--- src/rtl/piso_stream.sv ---
// Parallel-in serial-out word serializer: loads NDATA words of BIT bits, emits word 0 first on a valid/ready stream.
// Optional macro PISO_STREAM_BACKTOBACK_EN lets a load ride on the final beat so frames stream without a bubble.
module piso_stream #(
    parameter int BIT   = 8,
    parameter int NDATA = 3
) (
    input  logic                 i_clk,
    input  logic                 i_rst_n,
    input  logic                 i_load,
    output logic                 o_ready,
    input  logic [BIT*NDATA-1:0] i_data,
    output logic [BIT-1:0]       o_data,
    output logic                 o_valid,
    input  logic                 i_ready,
    output logic                 o_last
);

    localparam int              CW   = $clog2(NDATA);
    localparam logic [CW-1:0]   LAST = CW'(NDATA - 1);

    typedef enum logic {
        IDLE,
        SEND
    } state_t;

    state_t         state;
    state_t         state_nxt;
    logic [BIT-1:0] word_buf [NDATA];
    logic [CW-1:0]  cnt;
    logic           load_acc;
    logic           beat;

    // NOTE: every signal written here gets a default first, so no path leaves one unassigned and no latch is inferred.
    always_comb begin
        state_nxt = state;
        o_valid   = (state == SEND);
        o_last    = (state == SEND) && (cnt == LAST);
`ifdef PISO_STREAM_BACKTOBACK_EN
        o_ready   = (state == IDLE) || (o_last && i_ready);
`else
        o_ready   = (state == IDLE);
`endif
        load_acc  = i_load && o_ready;
        beat      = o_valid && i_ready;

        unique case (state)
            IDLE: if (load_acc) state_nxt = SEND;
            SEND: if (o_last && i_ready) state_nxt = load_acc ? SEND : IDLE;
            default: state_nxt = IDLE;
        endcase
    end

    assign o_data = word_buf[0];

    // NOTE: sequential state uses non-blocking assignments so every register samples pre-edge values.
    // NOTE: the word buffer is cleared on reset on purpose, so o_data reads zero whenever nothing is being sent.
    always_ff @(posedge i_clk) begin
        if (!i_rst_n) begin
            state <= IDLE;
            cnt   <= '0;
            for (int k = 0; k < NDATA; k++) word_buf[k] <= '0;
        end else begin
            state <= state_nxt;
            if (load_acc) begin
                // A load on the final beat (back-to-back build) wins over the shift.
                cnt <= '0;
                for (int k = 0; k < NDATA; k++) word_buf[k] <= i_data[BIT*k +: BIT];
            end else if (beat) begin
                cnt <= o_last ? '0 : cnt + 1'b1;
                for (int k = 0; k < NDATA - 1; k++) word_buf[k] <= word_buf[k+1];
                word_buf[NDATA-1] <= '0;
            end
        end
    end

endmodule

--- config.mk ---
export PLATFORM = asap7
export DESIGN_NAME = piso_stream
export DESIGN_NICKNAME = d
export VERILOG_FILES = /design/src/rtl/piso_stream.sv
export SDC_FILE = /design/constraint.sdc
export NUM_CORES = 1
export LEC_CHECK = 0
export BUFFER_PORTS_ARGS = -buffer_cell BUFx2_ASAP7_75t_R
export CORE_MARGIN = 0.5
export CORE_UTILIZATION = 40
export CORNER = TC
export DETAILED_ROUTE_END_ITERATION = 8
export GPL_ROUTABILITY_DRIVEN = 1
export PLACE_DENSITY = 0.76
export SYNTH_ARGS = -nofsm -noshare
export SYNTH_HDL_FRONTEND = slang
export SYNTH_SLANG_ARGS = --single-unit
--- constraint.sdc ---
# times in ps, capacitances in fF
create_clock -name i_clk -period 220 [get_ports i_clk]
set_input_delay 44 -clock i_clk [delete_from_list [all_inputs] [get_ports i_clk]]
set_output_delay 44 -clock i_clk [all_outputs]
set_load 3 [all_outputs]
# After elaboration in Yosys (flattened, before gate mapping)
# Memories as Yosys holds them, arrays and structs flattened.
# Cells that the tools add are included.
[word_totals]
reg_bits = 3
mem_bits_rw = 24
in_bits = 28
output_inout_bits = 11
n_memories = 1
[op_classes]
add_sub_neg = 1
eq_ne = 1
muxes = 17
n_bitwise = 8
n_reduce_logical = 5
[memory_table]
columns = ["memory", "depth", "word_bits", "read_ports", "rd_clocked_by_memory_dff", "wr", "line", "rtl"]
rows = [
  ["word_buf", 3, 8, 3, 0, 3, "28", "logic [BIT-1:0] word_buf [NDATA];"],
]
[op_table]
columns = ["cell", "count"]
rows = [
  ["2-to-1 mux 8 bit", 6],
  ["2-to-1 mux 1 bit", 9],
  ["bitwise OR 1 bit", 6],
  ["logical AND 1 bit", 4],
  ["adder 2 x 1 -> 2 bit (second input constant)", 1],
  ["equality test 2 bit (second input constant)", 1],
  ["2-to-1 mux 2 bit", 1],
  ["inverter 1 bit", 2],
  ["one-hot mux 1 bit (2 select lines)", 1],
  ["OR reduction 2 bit", 1],
]

# Longest topological paths before layout
# Gate-level depths: netlist (run 1).
[depth]
word_depth = 7
ltp_mapped = 6

# Worst setup path after synthesis (run 1)
# Ideal clock, no wire load.
[synth_path]
kind = "reg2out"
from = "register state, in the netlist o_valid"
to = "output o_last"
arrival_time_ps = 183.1
required_time_ps = 176.0
slack_ps = -7.1
path_stages_with_launch = 6
n_path_buf = 3
path_cell_list = "DFFHQNx1 -> BUFx6f -> INVx3 -> BUFx6f -> BUFx4f -> AND3x1"
[synth_via]
elab_chain_cells = 1
[synth_rtl]
columns = ["item", "line", "rtl"]
rows = [
  ["start: declaration", "26", "state_t state;"],
  ["start signal: assignment", "63", "state <= state_nxt;"],
  ["logical AND 1 bit", "37", "o_last = (state == SEND) && (cnt == LAST);"],
  ["end: declaration", "15", "output logic o_last"],
]
# No other way between the ends.

# Worst setup path after layout (run 1)
# Ends and elaborated chain as after synthesis.

==> results.ini, run 1 <==
[timing]
fin_crit_ps = 230
slew_headroom_pct = 83.3
setup_ws_ps = -9.65
finalSetupViolCount = 10
final_max_slew_viol_count = 0
fin_crit_sh_pct = 104
clock.fmax_mhz = 4350
final_hold_viol_count = 0
whs_ps = 4.38
fin_skew_ps = 5.40
tightest_slew_ps = 53.4
rsz0062_at_grt = yes

[floorplanning]
die-width_um = 7.77
die_h_um = 7.77
num_rows = 24
die_area_um2 = 60.3
io_pins = 39
core_um2 = 43.4
initial_core_util_pct = 42.2

[place]
place_area_um2 = 21.6
place_congestion = 0.512
pre_cts_slack_ps = 13.4
io_buffers = 38
hpwl_um = 257

[clocking]
tritoncts = built
numClockSinks = 27
cts_buffer_depth = 2
clock-root-buffer = BUFx2
numCtsBuffers = 3
cts_hold_buf = 0
clk_pin_slew_ps = 47
insertion_delay_ps = 51
htreeDepth = 1

[job]
cap_violations = 0

[run_status]
outcome = finished with violations
violations = setup timing

[synth]
ys_seq_area_share_pct = 43.0
yosys.area.top_type = DFFHQNx1
synth_commonest_cells = 36 x INVx1, 27 x DFFHQNx1, 20 x AO32x1
synthCells = 136
ys_types = 17
yosysWarnings = 1
synth_area_leaders = DFFHQNx1 43%, AOI211x1 15%, AO32x1 13%
syn_nets = 164
ys_async_sr_fraction_pct = 0
synthFlopType = DFFHQNx1
synth_top_area_share_pct = 43.0
ys_seq_elements = 27
synth_area_um2 = 18.3
avgSynthCellArea_um2 = 0.135
synth.most_common_cell = INVx1

[worst_setup_path]
critical_path_required_ps = 176
cp-start-kind = register
cp.arrival_ps = 186
critPathKind = reg -> out
worst_setup_path_end_kind = output port
r2r_cells = 7
crit_fanout = 2

[hold_path]
hold_path.class = in -> reg
min_path_cells = 2

[detailed_routing]
ant_nets = 0
avgRoutedWirePerCell_um = 1.56
routed-via-count = 1377
drt_pass1_iterations = 4
drt_iter0_drc = 24
viasPerCell = 5.96
drc = 0
totalWireLength_um = 361

[final_layout]
final_design_area_no_fill_um2 = 23.9
antenna_cells = 0
syn_to_final_growth_pct = 30.7
fill_cells = 204
drive_above_1_share_pct = 41.0
regArea_um2 = 7.87
multiInputGateArea_um2 = 7.25
num-nets-final = 212

[global_routing]
grt_max_degree = 18
grt_first_pass_wirelength_um = 590
grt-ovfl-total = 0
grt_pass1_vias = 1408
grt.total_usage_pct = 7.88

[power_and_ir_drop]
p_leak_nw = 18.8
ir_drop_mv = 3.23
power_density_nw_per_um2 = 13400

==> per-layer routing <==
| metal | global-route usage [%] | wire, um | vias to the layer above |
|---|---|---|---|
| M1 | - | - | 567 |
| M2 | 15.6 | 127 | 679 |
| M3 | 16.7 | 180 | 103 |
| M4 | 2.90 | 34 | 28 |
| M5 | 2.90 | 18 | 0 |
| M6 | 0 | 0 | 0 |
| M7 | 0 | 0 | - |
==> what timing repair did <==
item                       CTS  global route
pin swaps                    1             4
resized for setup           16             3
cloned                       2             0
setup endpoints to repair    3            27
setup buffers                6             8
==> cell usage in the layout (no fill, tap or decap), drive strengths merged <==
cell type  synthesis  routed
AND2               1       1
INV               37      37
AOI21              1       1
AO32              24      24
AO21               2       2
OA211              3       3
OR4                1       1
BUF               18      65
AOI211            16      16
OAI21              2       2
DFFHQN            27      27
AND3               4       4
==> flip-flops by register name, indices dropped and copies added, names as in the netlist <==
register	cells
cnt	2
o_valid	1
word_buf	24
==> final cells by class <==
cell class / instances / area share (%)
timing repair buffer: 61 / 22.4
sequential: 27 / 32.9
clock buffer: 4 / 1.77
multi-input combinational: 54 / 30.3
tap: 48 / 5.85
inverter: 37 / 6.88
==> cells by family (layout without fill, tap and decap cells) <==
logic type,Yosys count,after routing,synth area share [%]
flip-flops,27,27,43.0
buffers and inverters,55,102,18.1
AND/OR/NAND/NOR,6,6,3.26
AO/OA/AOI/OAI,48,48,35.7
==> worst max-delay path, cell delays in order, from the launching register on <==
cell and delay [ps]:
DFFHQNx1 62, BUFx3 24, INVx3 8, AND3x4 24
BUFx6f 17
==> worst paths after layout <==
path | from | endpoint | slack (ps)
max | o_valid | o_last | -10
min reg2reg | word_buf[0][13] | word_buf[0][13] | 57
min | i_data[17] | word_buf[0][17] | 4
max reg2reg | o_valid | word_buf[0][19] | -8
==> per-stage QoR <==
stage	std cells	total power [mW]	utilization, %	setup TNS, ps
2_1_floorplan	136	0.225	-	-2.94
6_report	231	0.322	55.2	-62.9
3_3_place_gp	211	0.236	49.8	0
5_1_grt	231	0.330	55.2	-162
3_5_place_dp	211	0.238	49.8	0
4_1_cts	223	0.317	53.3	-38.7
==> report_power, final <==
group          internal (mW)  switching, mW
Clock                 0.0332         0.0431
Sequential             0.159        0.00742
Combinational         0.0412         0.0378
(Power assumes the default switching activity.)
==> run 2, diff against run 1 <==
==> config.mk (replaced) <==
export PLATFORM = asap7
export DESIGN_NAME = piso_stream
export DESIGN_NICKNAME = d
export VERILOG_FILES = /design/src/rtl/piso_stream.sv
export SDC_FILE = /design/constraint.sdc
export NUM_CORES = 1
export LEC_CHECK = 0
export CORE_MARGIN = 0.5
export CORE_UTILIZATION = 40
export CORNER = TC
export DETAILED_ROUTE_END_ITERATION = 8
export DONT_BUFFER_PORTS = 1
export GPL_ROUTABILITY_DRIVEN = 1
export PLACE_DENSITY = 0.68
export SYNTH_ARGS = -nofsm -noshare
export SYNTH_HDL_FRONTEND = slang
export SYNTH_SLANG_ARGS = --single-unit
==> run 2 against run 1 <==
Net effect: the run still ends with setup timing unresolved; hold slack got worse by 0.57 ps; via count is 8.5% lower; first-iteration DRC count decreased by 13%; highest routed layer unchanged.
==> results.ini, run 2 (synthesized netlist as in run 1, its figures left out) <==
[worst_setup_path]
slowest_delay_ps = 62
crit_buf_inv = 2
critical_path_required_ps = 176
critPathKind = reg -> out
path_delay_family = flip-flops
slowest_stage = DFFHQNx1
crit_fanout = 3
cp.arrival_ps = 177
path_cells = BUFx3, INVx3, AND3x4
worst_setup_path_end_kind = output port
cp-start-kind = register

[place]
place_area_um2 = 18.6
hpwl_um = 230
io_buffers = 0
place_congestion = 0.520

[global_routing]
grt.total_usage_pct = 7.33
grt-ovfl-total = 0
grt_first_pass_wirelength_um = 539
grt_max_degree = 21
grt_pass1_vias = 1202

[power_and_ir_drop]
power_density_nw_per_um2 = 13900
p_leak_nw = 14.2
ir_drop_mv = 2.63

[final_layout]
largest_reg_flops = 24
antenna_cells = 0
drive_above_1_share_pct = 24.3
final_cell_mix = 37 x INVx1, 27 x DFFHQNx1, 20 x AO32x1
syn_to_final_growth_pct = 11.1
post-route-util_pct = 46.9
num-nets-final = 173
final_design_area_no_fill_um2 = 20.4
fill_cells = 222
top_register = word_buf
final_common_cell = INVx1

[clocking]
clock-root-buffer = BUFx2
htreeDepth = 1
cts_buffer_depth = 2
numClockSinks = 27
tritoncts = built
insertion_delay_ps = 51
clk_pin_slew_ps = 44
numCtsBuffers = 3

[timing]
finalSetupViolCount = 1
fin_crit_sh_pct = 100
setup_ws_ps = -0.876
final_max_slew_viol_count = 0
final_hold_viol_count = 0
rsz0062_at_grt = yes
tightest_slew_ps = 171
whs_ps = 3.81
fin_skew_ps = 5.07
slew_headroom_pct = 46.6
clock.fmax_mhz = 4530
fin_crit_ps = 221

[floorplanning]
io_pins = 39
num_rows = 24
initial_core_util_pct = 42.2
core_um2 = 43.4
die-width_um = 7.77
die_area_um2 = 60.3
die_h_um = 7.77

[detailed_routing]
viasPerCell = 6.56
drt_iter0_drc = 21
drc = 0
totalWireLength_um = 336
avgRoutedWirePerCell_um = 1.75
routed-via-count = 1260
drt_pass1_iterations = 3
ant_nets = 0

[run_status]
violations = setup timing
outcome = finished with violations

[hold_path]
hold_path.class = in -> reg

[job]
cap_violations = 0

-- run 2: report_power, final --
group	switching (mW)	internal [mW]
Combinational	0.0311	0.0256
Clock	0.0417	0.0186
Sequential	0.00752	0.159
Total	0.0804	0.203
-- run 2: through the flow --
stage | worst slack, ps | TNS [ps] | instances | total power [mW]
6_report | -0.876 | -0.876 | 192 | 0.284
3_3_place_gp | 20.8 | 0 | 170 | 0.220
2_1_floorplan | -0.736 | -2.94 | 136 | 0.225
4_1_cts | -1.29 | -1.79 | 188 | 0.282
5_1_grt | -7.35 | -10.3 | 192 | 0.293
3_5_place_dp | 17.5 | 0 | 170 | 0.221
-- run 2: cell type report --
class	count	area [um2]	share of cell area, %
repair inverters	1	0.0437	0.215
multi-input cells	54	7.25	35.6
flip-flops and latches	27	7.87	38.7
clock buffers	4	0.292	1.43
well taps	48	1.40	6.88
inverters	37	1.65	8.09
repair buffers	21	1.85	9.10
-- run 2: path summary, 6_finish.rpt --
| path | endpoint | startpoint | cells after the start | slack (ps) |
|---|---|---|---|---|
| max reg2reg | word_buf[0][9] | o_valid | 6 | 7 |
| min | cnt[0] | i_rst_n | 1 | 4 |
| max | o_last | o_valid | 3 | -0.9 |
| min reg2reg | word_buf[0][0] | word_buf[0][0] | 1 | 57 |
-- run 2: per-layer routing --
metal	GRT usage, %	up-vias	routed length, um
M6	0	0	0
M7	0	-	0
M2	16.9	651	120
M5	1.93	0	10
M4	3.47	22	42
M1	-	489	-
M3	13.5	98	162
-- run 2: repair_timing --
item                                   4_1_cts  5_1_grt
cloned                                       1        2
setup buffers                                4        1
setup endpoints to repair                    2       11
resized for setup                            2        3
hold buffers                                 9        1
endpoints found under the hold margin        8        1
==> run 3, diff against run 2 <==
--- a/config.mk
+++ b/config.mk
@@ -5,13 +5,14 @@
 export SDC_FILE = /design/constraint.sdc
 export NUM_CORES = 1
 export LEC_CHECK = 0
+export CORE_ASPECT_RATIO = 0.7
 export CORE_MARGIN = 0.5
 export CORE_UTILIZATION = 40
 export CORNER = TC
 export DETAILED_ROUTE_END_ITERATION = 8
 export DONT_BUFFER_PORTS = 1
 export GPL_ROUTABILITY_DRIVEN = 1
-export PLACE_DENSITY = 0.68
+export PLACE_DENSITY = 0.7
 export SYNTH_ARGS = -nofsm -noshare
 export SYNTH_HDL_FRONTEND = slang
 export SYNTH_SLANG_ARGS = --single-unit
==> constraint.sdc (replaced) <==
# times in ps, capacitances in fF
create_clock -name i_clk -period 181 [get_ports i_clk]
set_input_delay 36.2 -clock i_clk [delete_from_list [all_inputs] [get_ports i_clk]]
set_output_delay 36.2 -clock i_clk [all_outputs]
set_load 3 [all_outputs]
==> run 3 against run 2 <==
Net effect: the run still ends with setup timing unresolved; cell count up 11%; worst setup slack worse by 40 ps; sequential cell count unchanged; non-clock buffer count increased by 30; largest cell class unchanged.
==> results.ini, run 3 (synthesized netlist as in run 1, its figures left out) <==
[detailed_routing]
ant_nets = 0
drc = 0
drt_pass1_iterations = 2
totalWireLength_um = 378
avgRoutedWirePerCell_um = 1.77
viasPerCell = 6.50
drt_iter0_drc = 47
routed-via-count = 1385

[timing]
fin_crit_ps = 221
tightest_slew_ps = 51.5
final_hold_viol_count = 0
final_max_slew_viol_count = 0
fin_skew_ps = 4.19
slew_headroom_pct = 83.9
rsz0062_at_grt = yes
clock.fmax_mhz = 4520
finalSetupViolCount = 28
setup_ws_ps = -40.4
fin_tns_setup_ps = -713
fin_crit_sh_pct = 122

[final_layout]
num-nets-final = 202
final_common_cell = BUFx2
top_register = word_buf
layout.cells.non_filler = 213
drive_above_1_share_pct = 39.3
regArea_um2 = 7.87
final_design_area_no_fill_um2 = 23.1
final_cell_mix = 35 x BUFx2, 34 x INVx1, 27 x DFFHQNx1
multiInputGateArea_um2 = 7.26
largest_reg_flops = 24
syn_to_final_growth_pct = 26.0
antenna_cells = 0
fill_cells = 213

[clocking]
insertion_delay_ps = 51
tritoncts = built
clock-root-buffer = BUFx2
numCtsBuffers = 3
htreeDepth = 1
numClockSinks = 27
clk_pin_slew_ps = 44
cts_buffer_depth = 2

[power_and_ir_drop]
p_leak_nw = 18.0
power_density_nw_per_um2 = 16000
finalPower_uw = 369
ir_drop_mv = 5.60

[run_status]
outcome = finished with violations
violations = setup timing

[place]
pre_cts_slack_ps = -21.0
dp_cells = 166
place_congestion = 0.506
place_area_um2 = 18.7
io_buffers = 0
hpwl_um = 248

[worst_setup_path]
crit_fanout = 5
cp-start-kind = register
critPathKind = reg -> out
worst_setup_path_end_kind = output port
cp.arrival_ps = 185
critical_path_required_ps = 145

[global_routing]
grt_max_degree = 17
grt.total_usage_pct = 7.89
grt_first_pass_wirelength_um = 587
grt-ovfl-total = 0
grt_pass1_vias = 1320

[floorplanning]
die_area_um2 = 60.5
initial_core_util_pct = 42.1
die-width_um = 9.09
num_rows = 20
core_um2 = 43.4
io_pins = 39
die_h_um = 6.66

[hold_path]
hold_path.class = in -> reg

[job]
cap_violations = 0

==> run 3: power breakdown <==
part | internal (mW) | switching, mW
clock | 0.0227 | 0.0512
combinational | 0.0473 | 0.0446
sequential | 0.194 | 0.00932
total | 0.264 | 0.105
==> run 3: worst max-delay path: stages, from the launching register on <==
cell	delay, ps
DFFHQNx1	69
INVx3	17
BUFx12f	21
AND3x4	27
==> run 3: area by class of cell <==
cell class | count | area share (%)
repair buffers | 51 | 20.8
clock buffers | 4 | 1.26
multi-input cells | 54 | 31.5
well taps | 40 | 5.06
flip-flops and latches | 27 | 34.1
inverters | 37 | 7.27
==> run 3: stage by stage <==
step,hold slack (ps),util (%)
floorplan,43.2,-
global placement,43.3,43.2
detailed placement,43.5,43.2
CTS,0.231,50.6
global route,0.229,53.1
finish,0.503,53.1
==> run 3: metal layers <==
metal	up-vias	track usage, %	wire length (um)
M1	547	-	-
M6	0	0	0
M4	20	3.16	34
M3	77	16.2	180
M2	741	17.9	154
M5	0	1.13	8
M7	-	0	0
==> run 3: repair_timing <==
| action | 4_1_cts | 5_1_grt |
|---|---|---|
| hold endpoints to repair | 27 | 9 |
| pin swaps | 10 | 6 |
| setup buffers | 4 | 4 |
| endpoints found under the setup margin | 27 | 33 |
| gates resized for setup | 14 | 4 |
| gates cloned | 4 | 0 |
| hold buffers | 22 | 9 |
==> run 3: worst paths after layout <==
| kind | start | end | depth (start not counted) | slack [ps] |
|---|---|---|---|---|
| worst max-delay path | o_valid | o_last | 3 | -40 |
| worst min-delay path | i_data[11] | word_buf[0][11] | 3 | 0.5 |
| worst max register to register | o_valid | word_buf[0][22] | 5 | -38 |
| worst min register to register | word_buf[0][1] | word_buf[0][1] | 1 | 56 |
